$ cat src/rtl/jtag_scan_sequencer.sv
//==============================================================================
// Module   : jtag_scan_sequencer
// Purpose  : Drives a JTAG TAP through TAP-reset, IR-scan, DR-scan and
//            idle-cycle commands. It presents registered TMS/TDI, captures
//            TDO into a right-aligned response word and mirrors the target
//            TAP state.
// Ports    : TCK        - JTAG clock (only clock)
//            TRST       - synchronous active-low reset
//            cmd_valid  - command offered
//            cmd_ready  - command can be accepted (IDLE only)
//            cmd_type   - 00 TAP reset, 01 IR scan, 10 DR scan, 11 idle
//            cmd_len    - bit count / idle cycle count (legal 1..32)
//            cmd_data   - TDI bits, LSB shifted first
//            TMS, TDI   - registered outputs to the target
//            TDO        - serial data from the target
//            rsp_valid  - one-cycle response strobe
//            rsp_data   - captured TDO bits, first bit in bit 0
//            rsp_err    - command rejected (qualified by rsp_valid)
//            busy       - inverse of cmd_ready
//            tap_state  - mirrored TAP state, standard 16-state encoding
// Revision : 1.0 - initial release
//==============================================================================
`default_nettype none

module jtag_scan_sequencer (
    input  logic        TCK,
    input  logic        TRST,
    input  logic        cmd_valid,
    output logic        cmd_ready,
    input  logic [1:0]  cmd_type,
    input  logic [5:0]  cmd_len,
    input  logic [31:0] cmd_data,
    output logic        TMS,
    output logic        TDI,
    input  logic        TDO,
    output logic        rsp_valid,
    output logic [31:0] rsp_data,
    output logic        rsp_err,
    output logic        busy,
    output logic [3:0]  tap_state
);

    localparam logic [1:0] c_CMD_TAP_RESET = 2'b00;
    localparam logic [1:0] c_CMD_IR_SCAN   = 2'b01;
    localparam logic [1:0] c_CMD_IDLE      = 2'b11;

    localparam logic [3:0] c_TAP_TLR       = 4'h0;
    localparam logic [3:0] c_TAP_RTI       = 4'h1;
    localparam logic [3:0] c_TAP_SEL_DR    = 4'h2;
    localparam logic [3:0] c_TAP_CAP_DR    = 4'h3;
    localparam logic [3:0] c_TAP_SHIFT_DR  = 4'h4;
    localparam logic [3:0] c_TAP_EXIT1_DR  = 4'h5;
    localparam logic [3:0] c_TAP_PAUSE_DR  = 4'h6;
    localparam logic [3:0] c_TAP_EXIT2_DR  = 4'h7;
    localparam logic [3:0] c_TAP_UPD_DR    = 4'h8;
    localparam logic [3:0] c_TAP_SEL_IR    = 4'h9;
    localparam logic [3:0] c_TAP_CAP_IR    = 4'hA;
    localparam logic [3:0] c_TAP_SHIFT_IR  = 4'hB;
    localparam logic [3:0] c_TAP_EXIT1_IR  = 4'hC;
    localparam logic [3:0] c_TAP_PAUSE_IR  = 4'hD;
    localparam logic [3:0] c_TAP_EXIT2_IR  = 4'hE;
    localparam logic [3:0] c_TAP_UPD_IR    = 4'hF;

    typedef enum logic [2:0] {
        S_RST_SEQ = 3'd0,
        S_IDLE    = 3'd1,
        S_ENTER   = 3'd2,
        S_SHIFT   = 3'd3,
        S_EXIT    = 3'd4,
        S_WAIT    = 3'd5,
        S_RESP    = 3'd6
    } state_t;

    state_t      state_q, state_d;
    logic [5:0]  cnt_q, cnt_d;
    logic [5:0]  bit_q, bit_d;
    logic [1:0]  type_q, type_d;
    logic [5:0]  len_q, len_d;
    logic [31:0] data_q, data_d;
    logic        tms_q, tms_d;
    logic        tdi_q, tdi_d;
    logic        rsp_valid_q, rsp_valid_d;
    logic        rsp_err_q, rsp_err_d;
    logic [31:0] rsp_data_q, rsp_data_d;
    logic [3:0]  tap_q;

    logic        w_len_bad;
    logic        w_is_ir;
    logic [5:0]  w_entry_len;
    logic [5:0]  w_last_bit;
    logic [5:0]  w_bit_inc;

    // IEEE 1149.1 TAP transition, evaluated with the TMS the target samples.
    function automatic logic [3:0] tap_next(input logic [3:0] s, input logic tms);
        logic [3:0] n;
        n = c_TAP_TLR;
        case (s)
            c_TAP_TLR:      n = tms ? c_TAP_TLR      : c_TAP_RTI;
            c_TAP_RTI:      n = tms ? c_TAP_SEL_DR   : c_TAP_RTI;
            c_TAP_SEL_DR:   n = tms ? c_TAP_SEL_IR   : c_TAP_CAP_DR;
            c_TAP_CAP_DR:   n = tms ? c_TAP_EXIT1_DR : c_TAP_SHIFT_DR;
            c_TAP_SHIFT_DR: n = tms ? c_TAP_EXIT1_DR : c_TAP_SHIFT_DR;
            c_TAP_EXIT1_DR: n = tms ? c_TAP_UPD_DR   : c_TAP_PAUSE_DR;
            c_TAP_PAUSE_DR: n = tms ? c_TAP_EXIT2_DR : c_TAP_PAUSE_DR;
            c_TAP_EXIT2_DR: n = tms ? c_TAP_UPD_DR   : c_TAP_SHIFT_DR;
            c_TAP_UPD_DR:   n = tms ? c_TAP_SEL_DR   : c_TAP_RTI;
            c_TAP_SEL_IR:   n = tms ? c_TAP_TLR      : c_TAP_CAP_IR;
            c_TAP_CAP_IR:   n = tms ? c_TAP_EXIT1_IR : c_TAP_SHIFT_IR;
            c_TAP_SHIFT_IR: n = tms ? c_TAP_EXIT1_IR : c_TAP_SHIFT_IR;
            c_TAP_EXIT1_IR: n = tms ? c_TAP_UPD_IR   : c_TAP_PAUSE_IR;
            c_TAP_PAUSE_IR: n = tms ? c_TAP_EXIT2_IR : c_TAP_PAUSE_IR;
            c_TAP_EXIT2_IR: n = tms ? c_TAP_UPD_IR   : c_TAP_SHIFT_IR;
            c_TAP_UPD_IR:   n = tms ? c_TAP_SEL_DR   : c_TAP_RTI;
            default:        n = c_TAP_TLR;
        endcase
        return n;
    endfunction

    assign w_len_bad   = (cmd_len == 6'd0) || (cmd_len > 6'd32);
    assign w_is_ir     = (type_q == c_CMD_IR_SCAN);
    // DR entry is 1,0,0 (3 edges); IR entry is 1,1,0,0 (4 edges).
    assign w_entry_len = w_is_ir ? 6'd4 : 6'd3;
    assign w_last_bit  = len_q - 6'd1;
    assign w_bit_inc   = bit_q + 6'd1;

    // Every TMS/TDI value computed here is registered and therefore seen by
    // the target one edge later. The acceptance edge already drives the first
    // sequence bit so the scan length comes out as cmd_len+5 (DR) edges.
    always_comb begin
        state_d     = state_q;
        cnt_d       = cnt_q;
        bit_d       = bit_q;
        type_d      = type_q;
        len_d       = len_q;
        data_d      = data_q;
        tms_d       = 1'b0;
        tdi_d       = 1'b0;
        rsp_valid_d = 1'b0;
        rsp_err_d   = 1'b0;
        rsp_data_d  = rsp_data_q;

        case (state_q)
            S_RST_SEQ: begin
                // cnt 0..4 drive TMS=1, cnt 5 drives TMS=0, cnt 6 is the edge
                // on which the target reaches RUN_TEST_IDLE.
                if (cnt_q == 6'd6) begin
                    state_d = S_IDLE;
                end else begin
                    tms_d = (cnt_q < 6'd5);
                    cnt_d = cnt_q + 6'd1;
                end
            end

            S_IDLE: begin
                if (cmd_valid) begin
                    type_d     = cmd_type;
                    len_d      = cmd_len;
                    data_d     = cmd_data;
                    rsp_data_d = '0;
                    cnt_d      = 6'd1;
                    bit_d      = '0;
                    if (cmd_type == c_CMD_TAP_RESET) begin
                        tms_d   = 1'b1;
                        state_d = S_RST_SEQ;
                    end else if (w_len_bad) begin
                        // Rejected: answer immediately, no TMS activity.
                        rsp_valid_d = 1'b1;
                        rsp_err_d   = 1'b1;
                    end else if (cmd_type == c_CMD_IDLE) begin
                        state_d = S_WAIT;
                    end else begin
                        tms_d   = 1'b1;
                        state_d = S_ENTER;
                    end
                end
            end

            S_ENTER: begin
                if (cnt_q == w_entry_len) begin
                    // Target enters SHIFT on this edge: present bit 0.
                    tdi_d   = data_q[0];
                    tms_d   = (len_q == 6'd1);
                    bit_d   = '0;
                    state_d = S_SHIFT;
                end else begin
                    tms_d = w_is_ir && (cnt_q == 6'd1);
                    cnt_d = cnt_q + 6'd1;
                end
            end

            S_SHIFT: begin
                // The target shifts bit_q on this edge; TDO is valid now.
                rsp_data_d[bit_q[4:0]] = TDO;
                if (bit_q == w_last_bit) begin
                    tms_d   = 1'b1;
                    state_d = S_EXIT;
                end else begin
                    tdi_d = data_q[w_bit_inc[4:0]];
                    tms_d = (w_bit_inc == w_last_bit);
                    bit_d = w_bit_inc;
                end
            end

            S_EXIT: begin
                state_d = S_RESP;
            end

            S_RESP: begin
                rsp_valid_d = 1'b1;
                state_d     = S_IDLE;
            end

            S_WAIT: begin
                if (cnt_q >= len_q) begin
                    state_d = S_IDLE;
                end else begin
                    cnt_d = cnt_q + 6'd1;
                end
            end

            default: begin
                state_d = S_RST_SEQ;
                cnt_d   = '0;
                tms_d   = 1'b1;
            end
        endcase
    end

    always_ff @(posedge TCK) begin
        if (!TRST) begin
            state_q     <= S_RST_SEQ;
            cnt_q       <= '0;
            bit_q       <= '0;
            type_q      <= '0;
            len_q       <= '0;
            data_q      <= '0;
            tms_q       <= 1'b1;
            tdi_q       <= 1'b0;
            rsp_valid_q <= 1'b0;
            rsp_err_q   <= 1'b0;
            rsp_data_q  <= '0;
            tap_q       <= c_TAP_TLR;
        end else begin
            state_q     <= state_d;
            cnt_q       <= cnt_d;
            bit_q       <= bit_d;
            type_q      <= type_d;
            len_q       <= len_d;
            data_q      <= data_d;
            tms_q       <= tms_d;
            tdi_q       <= tdi_d;
            rsp_valid_q <= rsp_valid_d;
            rsp_err_q   <= rsp_err_d;
            rsp_data_q  <= rsp_data_d;
            tap_q       <= tap_next(tap_q, tms_q);
        end
    end

    assign cmd_ready = (state_q == S_IDLE);
    assign busy      = ~cmd_ready;
    assign TMS       = tms_q;
    assign TDI       = tdi_q;
    assign rsp_valid = rsp_valid_q;
    assign rsp_err   = rsp_err_q;
    assign rsp_data  = rsp_data_q;
    assign tap_state = tap_q;

endmodule

`default_nettype wire

$ cat config.mk
export PLATFORM = ihp-sg13g2
export DESIGN_NAME = jtag_scan_sequencer
export DESIGN_NICKNAME = d
export VERILOG_FILES = /design/src/rtl/jtag_scan_sequencer.sv
export SDC_FILE = /design/constraint.sdc
export NUM_CORES = 1
export LEC_CHECK = 0
export BUFFER_PORTS_ARGS = -buffer_cell sg13g2_buf_2
export CORE_MARGIN = 24
export CORE_UTILIZATION = 57
export CTS_CLUSTER_SIZE = 8
export DETAILED_ROUTE_END_ITERATION = 16
export GPL_TIMING_DRIVEN = 0
export PLACE_DENSITY = 0.8
export SLEW_MARGIN = 20
export SYNTH_ARGS = -nofsm -noshare
export SYNTH_HDL_FRONTEND = slang
export SYNTH_SLANG_ARGS = --single-unit
$ cat constraint.sdc
create_clock -name TCK -period 2.7 [get_ports TCK]
set_input_delay 0.54 -clock TCK [delete_from_list [all_inputs] [get_ports TCK]]
set_output_delay 0.54 -clock TCK [all_outputs]
set_load 0.1 [all_outputs]
== Word level (Yosys, flattened, before mapping) ==
Cells that the tools add are included.

* Word-level logic and storage cells: 136
* Flip-flop bits (word level): 95
* Input port bits: 44

* Magnitude comparators: 6
* Muxes and demuxes: 54
* Bitwise logic cells: 2
* $add $sub $neg: 3
* Reduce and logical (&&, ||, !) cells: 20
* Equality and inequality tests: 39

{| class="wikitable"
|+ Operator list
! operator !! number
|-
| one-hot mux 32 bit (2 select lines) || 1
|-
| one-hot mux 4 bit (12 select lines) || 1
|-
| 2-to-1 mux 6 bit || 7
|-
| 2-to-1 mux 3 bit || 11
|-
| bitwise mux 32 bit || 1
|-
| equality test 4 bit, second input constant || 8
|-
| 2-to-1 mux 32 bit || 1
|-
| one-hot mux 6 bit (5 select lines) || 1
|-
| one-hot mux 3 bit (7 select lines) || 1
|-
| != test 2 bit, second input constant || 9
|-
| one-hot mux 6 bit (3 select lines) || 1
|-
| 2-to-1 mux 1 bit || 17
|-
| equality test 4 x 3 -> 1 bit, second input constant || 4
|-
| 2-to-1 mux 4 bit || 4
|-
| adder 6 x 1 -> 6 bit, second input constant || 2
|-
| equality test 6 x 1 -> 1 bit, second input constant || 2
|-
| equality test 6 bit || 2
|-
| less-than comparator 5 x 6 -> 1 bit, second input constant || 2
|-
| equality test 3 bit, second input constant || 3
|-
| OR reduction 3 bit || 3
|-
| equality test 4 x 2 -> 1 bit, second input constant || 2
|-
| equality test 3 x 2 -> 1 bit, second input constant || 2
|-
| equality test 6 x 3 -> 1 bit || 1
|-
| equality test 6 x 3 -> 1 bit, second input constant || 1
|-
| other kinds (29) || 37
|}

== Logic depth before layout (Yosys ltp) ==
Gate-level depths: netlist of run 1.

* Depth in word-level cells: 6
* Depth in mapped cells: 10
* Gate-level depth less buffers: 7

== Worst setup path before layout of run 1 ==
OpenSTA, ideal clock, no wires.

* Kind: flip-flop to output port
* From: register state_q[2]
* To: output port cmd_ready
* Cell stages (with the launch flop): 6
* Slack: 801 ps
* Data arrival time: 1359 ps
* Buffers on the path: 2
* Path through: dfrbpq_1 > buf_2 > nor2b_2 > nand2_1 > inv_4 > buf_1

* Longest elaborated chain between the ends: 1

{| class="wikitable"
|+ Ends and longest elaborated chain
! what !! line !! source
|-
| start, declared || 74 || <nowiki>state_t state_q, state_d;</nowiki>
|-
| start signal, assigned || 244 || <nowiki>state_q <= state_d;</nowiki>
|-
| equality test 3 x 1 -> 1 bit || 259 || <nowiki>assign cmd_ready = (state_q == S_IDLE);</nowiki>
|-
| end, declared || 29 || <nowiki>output logic cmd_ready,</nowiki>
|}

Every way passes these cells.

== Final worst setup path of run 1 ==
* From: register len_q[0]
* To: register state_q[2]

* Longest elaborated chain between the ends: 4
* Elaborated cells on any way between the ends: 6
* Classes of those cells: 1 x add/sub; 1 x order compare; 3 x eq/ne; 1 x reduce/logical

{| class="wikitable"
|+ Ends and longest elaborated chain
! what !! line !! source
|-
| start, declared || 78 || <nowiki>logic [5:0] len_q, len_d;</nowiki>
|-
| start signal, assigned || 248 || <nowiki>len_q <= len_d;</nowiki>
|-
| subtractor 6 x 1 -> 6 bit || 123 || <nowiki>assign w_last_bit = len_q - 6'd1;</nowiki>
|-
| equality test 6 bit || 194 || <nowiki>if (bit_q == w_last_bit) begin</nowiki>
|-
| != test 2 bit (no source line) || -- ||
|-
| AND reduction 6 bit (no source line) * || -- ||
|}

Every way passes the cells marked *; elsewhere a longest branch is shown, timed or not.
A chain may end at the register's enable or synchronous reset.

==> impl_metrics.env, run 1 <==
export IMPL_yosysMostFrequentCell="dfrbpq_1"
export IMPL_leakage_nw=393
export IMPL_cts_hold_buf=0
export IMPL_grt_pass1_vias=5284
export IMPL_netlist_top_cells_count="95 x dfrbpq_1, 68 x nor2_1, 62 x nand2_1"
export IMPL_num_nets_final=965
export IMPL_synth_area_leaders="dfrbpq_1 44%, mux2_1 8.6%, nor2_1 4.7%"
export IMPL_die_x_um=184
export IMPL_wl_metal4_um=1400
export IMPL_n_tap_cell=0
export IMPL_htree_num_levels=4
export IMPL_power_density_mw_per_mm2=224
export IMPL_drt_wirelength_per_cell_um=25.0
export IMPL_hold_depth=2
export IMPL_grt_max_degree=17
export IMPL_whs_ns=0.305
export IMPL_fanout_violations=1
export IMPL_ir_worst_vdd_mv=2.95
export IMPL_worst_r2r_endpoint="state_q[2]"
export IMPL_clk_pin_slew_worst_paths_ns=0.04
export IMPL_ios=86
export IMPL_r2r_slack_ns=0.75
export IMPL_dr_pass1_iters=5
export IMPL_startpoint_type="register"
export IMPL_synth_top_area_share=0.442
export IMPL_gp_congestion=0.519
export IMPL_drc=0
export IMPL_period_needed_ns=1.95
export IMPL_synthCells=683
export IMPL_grt_pass1_wl_um=35700
export IMPL_clock_skew_final_ns=0.00927
export IMPL_core_area_mm2=0.0180
export IMPL_cts_tree="done"
export IMPL_postCtsSetupBuffers=0
export IMPL_crit_type="register to register"
export IMPL_clkLatencyLatePin_ns=0.34
export IMPL_n_antenna_cell=0
export IMPL_violations="fanout limit"
export IMPL_rows=35
export IMPL_min_to="rsp_data[21]"
export IMPL_drive_gt1_frac=0.146
export IMPL_worstRegToRegCells=11
export IMPL_required_ns=2.91
export IMPL_cts_sinks=95
export IMPL_ys_flop_type="dfrbpq_1"
export IMPL_synth_distinct_cells=40
export IMPL_min_period_over_period=0.723
export IMPL_cts_root_buffer="buf_4"
export IMPL_hold_viol_final=0
export IMPL_fmax_mhz=512
export IMPL_synth_top_cell_by_area="dfrbpq_1"
export IMPL_status="finished with violations"
export IMPL_drt_metal2_wl_um=12400
export IMPL_setup_viol=0
export IMPL_r2r_start="len_q[0]"
export IMPL_numCtsBuffers=17
export IMPL_cts_buffer_depth=2
export IMPL_power_frac_seq=0.674
export IMPL_area_growth_syn_to_layout_pct=20.3
export IMPL_start_util=0.586
export IMPL_antenna_found_initial=0
export IMPL_tightest_slew_ns=0.383
export IMPL_die_height_um=184
export IMPL_grt_overflow=0
export IMPL_hold_path_class="register to register"
export IMPL_ys_ff_latch=95
export IMPL_dp_hpwl_um=18200
export IMPL_layout_setup_ws_ns=0.748
export IMPL_syn_area_per_cell_um2=15.4
export IMPL_hold_start="rsp_data[21]"
export IMPL_pre_cts_slack_ns=0.780
export IMPL_grt_setup_unrepaired="false"
export IMPL_crit_chain="buf_16 > buf_1 > nor4_2 > and2_2 > a221oi_1 > nor4_2 > buf_8 > buf_1 > a22oi_1 > nand2b_1 > a21oi_2"
export IMPL_die_area_mm2=0.0338
export IMPL_arrival_ns=2.16
export IMPL_combinationalPowerShare=0.043
export IMPL_route_metal3_wl_um=9160
export IMPL_intPower_mw=2.40
export IMPL_cts_resized=0
export IMPL_seq_area_frac_synth=0.442
export IMPL_port_buffers=85
export IMPL_clkPwrFrac=0.283
export IMPL_cp_max_fo=8
export IMPL_p_sw_mw=0.434
export IMPL_finalSetupTns_ns=0
export IMPL_wl_um=23000
export IMPL_via_count=5502
export IMPL_final_max_slew_violation_count=0
export IMPL_viasPerCell=5.98
export IMPL_drtIter0Drc=377
export IMPL_syn_cell_area_mm2=0.0105
export IMPL_p_sw_frac=0.153
export IMPL_critPathCaptureType="register"
export IMPL_drtAntennaViolNets=0
export IMPL_cpMaxStageDelayCell="nor4_2"
export IMPL_critPathMaxStageDelay_ns=0.25
export IMPL_gr_usage_all_layers=0.0925
export IMPL_top_layer_used="Metal5"
export IMPL_maxCapViolCount=0
export IMPL_yosysWarnings=1
export IMPL_relSlewSlack=0.847
[power groups by stage]
stage | combinational (mW) | sequential, mW | clock, mW
finish | 0.122 | 1.91 | 0.801
global route | 0.135 | 1.91 | 0.872
CTS | 0.118 | 1.91 | 0.819
detailed placement | 0.117 | 1.93 | 0
global placement | 0.108 | 1.93 | 0
floorplan | 0.0648 | 1.94 | 0
[cell families (layout without fill, tap and decap cells)]
group                     Yosys count  count (layout)  share of synthesized area
and+or+nand+nor                   306             306                      0.252
AOI/OAI and AO/OA                 126             126                      0.118
DFF                                95              95                      0.442
buffers and inverters              87             230                     0.0667
muxes                              55              55                      0.103
xor gates and xnor gates           13              13                     0.0179
other                               1              95                   0.000689
[layout make-up]
cell class / count / area (um^2)
Inverter: 29 / 167
Multi-Input combinational cell: 500 / 5170
Buffer: 58 / 535
Tie cell: 95 / 689
Clock buffer: 17 / 392
Timing Repair Buffer: 125 / 1060
Sequential cell: 95 / 4650
Clock inverter: 1 / 5.44
Fill cell: 881 / 5300
[registers in the layout, indices dropped and copies added, names as in the netlist, 2 cells and up]
register and count:
data_q 32, rsp_data 32, bit_q 6, cnt_q 6
len_q 6, tap_state 4, state_q 3, type_q 2
[how the worst max path moves through the flow]
stage                       to  cells past startpoint       start
finish              state_q[2]                     11    len_q[0]
global route        state_q[2]                     11    len_q[0]
CTS                 state_q[2]                     11    len_q[0]
detailed placement  data_q[25]                      9   cmd_valid
global placement    state_q[2]                      8  cmd_len[1]
floorplan            cmd_ready                      5  state_q[2]
[routing by layer]
| layer | vias to the layer above | GRT usage |
|---|---|---|
| Metal1 | 2774 | - |
| Metal5 | - | 0 |
| Metal4 | 5 | 0.00480 |
| Metal3 | 254 | 0.130 |
| Metal2 | 2469 | 0.250 |
[worst max-delay path, delay by kind of cell, from the launching register on]
kind                   cells  cell delay [ns]
AO/OA/AOI/OAI              3             0.29
flip-flops                 1             0.20
buffers and inverters      4             0.53
AND/OR/NAND/NOR            4             0.79
[per-stage QoR]
stage / total power [mW] / instances / instance area (um^2) / utilization
2_1_floorplan: 2.00 / 777 / 11200 / -
3_3_place_gp: 2.04 / 862 / 12000 / 0.667
3_5_place_dp: 2.05 / 902 / 12300 / 0.683
4_1_cts: 2.85 / 920 / 12700 / 0.705
5_1_grt: 2.92 / 920 / 12700 / 0.705
6_report: 2.83 / 920 / 12700 / 0.705
[layout by cell type, fill, tap and decap left out, types with 8 or more instances in the layout]
cell	Yosys	layout
a21oi_1	49	49
a221oi_1	8	8
a22oi_1	18	18
and2_1	43	43
buf_1	40	80
buf_2	12	97
buf_8	2	18
dfrbpq_1	95	95
inv_1	26	27
mux2_1	50	50
nand2_1	62	62
nand2b_1	21	21
nand3_1	38	38
nor2_1	68	68
nor2b_1	19	19
nor3_1	11	11
o21ai_1	44	44
or2_1	14	14
tiehi	1	95
xnor2_1	9	9
No activity file was read; power rests on OpenSTA's default activity.
==> inputs of run 2 (changes only) <==
Settings changed: CORE_UTILIZATION 57 to 53, PLACE_DENSITY 0.8 to 0.79.
Clock period 2.7 ns to 1.68 ns, I/O delays scaled along.
==> impl_metrics.env, run 2 (synthesis gave the netlist of run 1 again) <==
export IMPL_ir_worst_vdd_mv=8.71
export IMPL_grt_pass1_vias=5449
export IMPL_drtAntennaViolNets=0
export IMPL_r2r_start="len_q[0]"
export IMPL_crit_chain="buf_16 > nor4_2 > mux2_2 > a221oi_1 > nor4_2 > buf_8 > buf_16 > nor2b_2 > nand2_1 > o21ai_1"
export IMPL_maxCapViolCount=0
export IMPL_fanout_violations=1
export IMPL_fin_util=0.688
export IMPL_whs_ns=0.234
export IMPL_combinationalPowerShare=0.037
export IMPL_area_growth_syn_to_layout_pct=25.1
export IMPL_leakage_nw=453
export IMPL_cts_hold_buf=0
export IMPL_violations="fanout limit"
export IMPL_grt_pass1_wl_um=37100
export IMPL_min_period_over_period=0.957
export IMPL_power_frac_seq=0.571
export IMPL_p_sw_frac=0.152
export IMPL_pre_cts_slack_ns=-0.224
export IMPL_gr_usage_all_layers=0.0890
export IMPL_tightest_slew_ns=0.416
export IMPL_cts_root_buffer="buf_8"
export IMPL_intPower_mw=4.57
export IMPL_drt_wirelength_per_cell_um=25.5
export IMPL_n_tap_cell=0
export IMPL_grt_overflow=0
export IMPL_viasPerCell=5.91
export IMPL_critPathCaptureType="register"
export IMPL_fmax_mhz=622
export IMPL_period_needed_ns=1.61
export IMPL_cts_sinks=95
export IMPL_seq_area_mm2=0.00466
export IMPL_final_common_cell="buf_2"
export IMPL_drive_gt1_frac=0.162
export IMPL_htree_num_levels=4
export IMPL_clock_skew_final_ns=0.0109
export IMPL_clkPwrFrac=0.393
export IMPL_wl_metal4_um=1390
export IMPL_hold_viol_final=0
export IMPL_final_max_slew_violation_count=0
export IMPL_relSlewSlack=0.834
export IMPL_drt_metal2_wl_um=12800
export IMPL_dr_pass1_iters=5
export IMPL_num_nets_final=972
export IMPL_dp_hpwl_um=18500
export IMPL_grt_setup_unrepaired="true"
export IMPL_core_area_mm2=0.0191
export IMPL_n_antenna_cell=0
export IMPL_clkLatencyLatePin_ns=0.30
export IMPL_clk_pin_slew_worst_paths_ns=0.03
export IMPL_cpMaxStageDelayCell="mux2_2"
export IMPL_nFillCells=924
export IMPL_hold_path_class="input pin to register"
export IMPL_die_area_mm2=0.0357
export IMPL_arrival_ns=1.76
export IMPL_wl_um=23600
export IMPL_grt_max_degree=17
export IMPL_multi_input_area_mm2=0.00519
export IMPL_port_buffers=85
export IMPL_p_sw_mw=0.820
export IMPL_route_metal3_wl_um=9330
export IMPL_power_density_mw_per_mm2=409
export IMPL_setup_viol=0
export IMPL_cp_max_fo=8
export IMPL_drc=0
export IMPL_antenna_found_initial=0
export IMPL_start_util=0.550
export IMPL_gp_congestion=0.513
export IMPL_cts_buffer_depth=2
export IMPL_hold_start="cmd_len[5]"
export IMPL_critPathMaxStageDelay_ns=0.23
export IMPL_ios=86
export IMPL_die_height_um=189
export IMPL_final_cell_mix="105 x buf_2, 95 x tiehi, 94 x dfrbpq_1"
export IMPL_rows=36
export IMPL_required_ns=1.83
export IMPL_die_x_um=189
export IMPL_crit_type="register to register"
export IMPL_numCtsBuffers=17
export IMPL_via_count=5477
export IMPL_drtIter0Drc=348
export IMPL_finalPower_mw=5.39
export IMPL_layout_setup_ws_ns=0.0721
export IMPL_status="finished with violations"
export IMPL_startpoint_type="register"
export IMPL_crit_start="len_q[0]"
export IMPL_cts_tree="done"
[run 2: per-layer routing]
| metal | track usage | vias up | share of wire |
|---|---|---|---|
| Metal1 | - | 2791 | - |
| Metal2 | 0.235 | 2459 | 0.54 |
| Metal3 | 0.127 | 222 | 0.40 |
| Metal4 | 0.00643 | 5 | 0.059 |
| Metal5 | 0 | - | 0.0013 |
[run 2: cell type report]
class	instances	share of cell area
Multi-Input combinational cell	500	0.394
Tie cell	95	0.0523
Clock buffer	17	0.0569
Timing Repair Buffer	134	0.0936
Buffer	56	0.0366
Inverter	29	0.0127
Sequential cell	95	0.353
Clock inverter	1	0.000413
[run 2: power groups by stage]
stage | combinational (mW) | sequential [mW] | clock, mW
after floorplan | 0.104 | 3.11 | 0
after global placement | 0.173 | 3.11 | 0
after detailed placement | 0.189 | 3.11 | 0
after CTS | 0.191 | 3.08 | 2.13
after global routing | 0.218 | 3.08 | 2.22
final | 0.197 | 3.08 | 2.12
[run 2: final timing paths]
kind	end	slack [ns]	cells past startpoint
hold / removal	len_q[5]	0.23	3
setup reg to reg	TDI	0.07	10
setup / recovery	TDI	0.07	10
hold reg to reg	rsp_data[11]	0.30	2
[run 2: timing repair]
action / CTS / global route
setup buffers: 4 / 5
setup endpoints to repair: 29 / 38
resized for setup: 7 / 17
cloned: 0 / 0
pin swaps: 3 / 7
hold endpoints to repair: 0 / 0
[run 2: stage by stage]
step	cell area, um^2	cells	setup TNS, ns
after floorplan	11200	777	0
after global placement	12000	862	0
after detailed placement	12300	902	-2.42
after CTS	13100	924	0
after global routing	13200	927	-0.0141
final	13200	927	0
[run 2: worst max-delay path, delay by kind of cell (launching register included)]
kind / cells / cell delay (ns)
and+or+nand+nor: 4 / 0.52
AOI/OAI and AO/OA: 2 / 0.28
DFF: 1 / 0.20
muxes: 1 / 0.23
buffers and inverters: 3 / 0.25
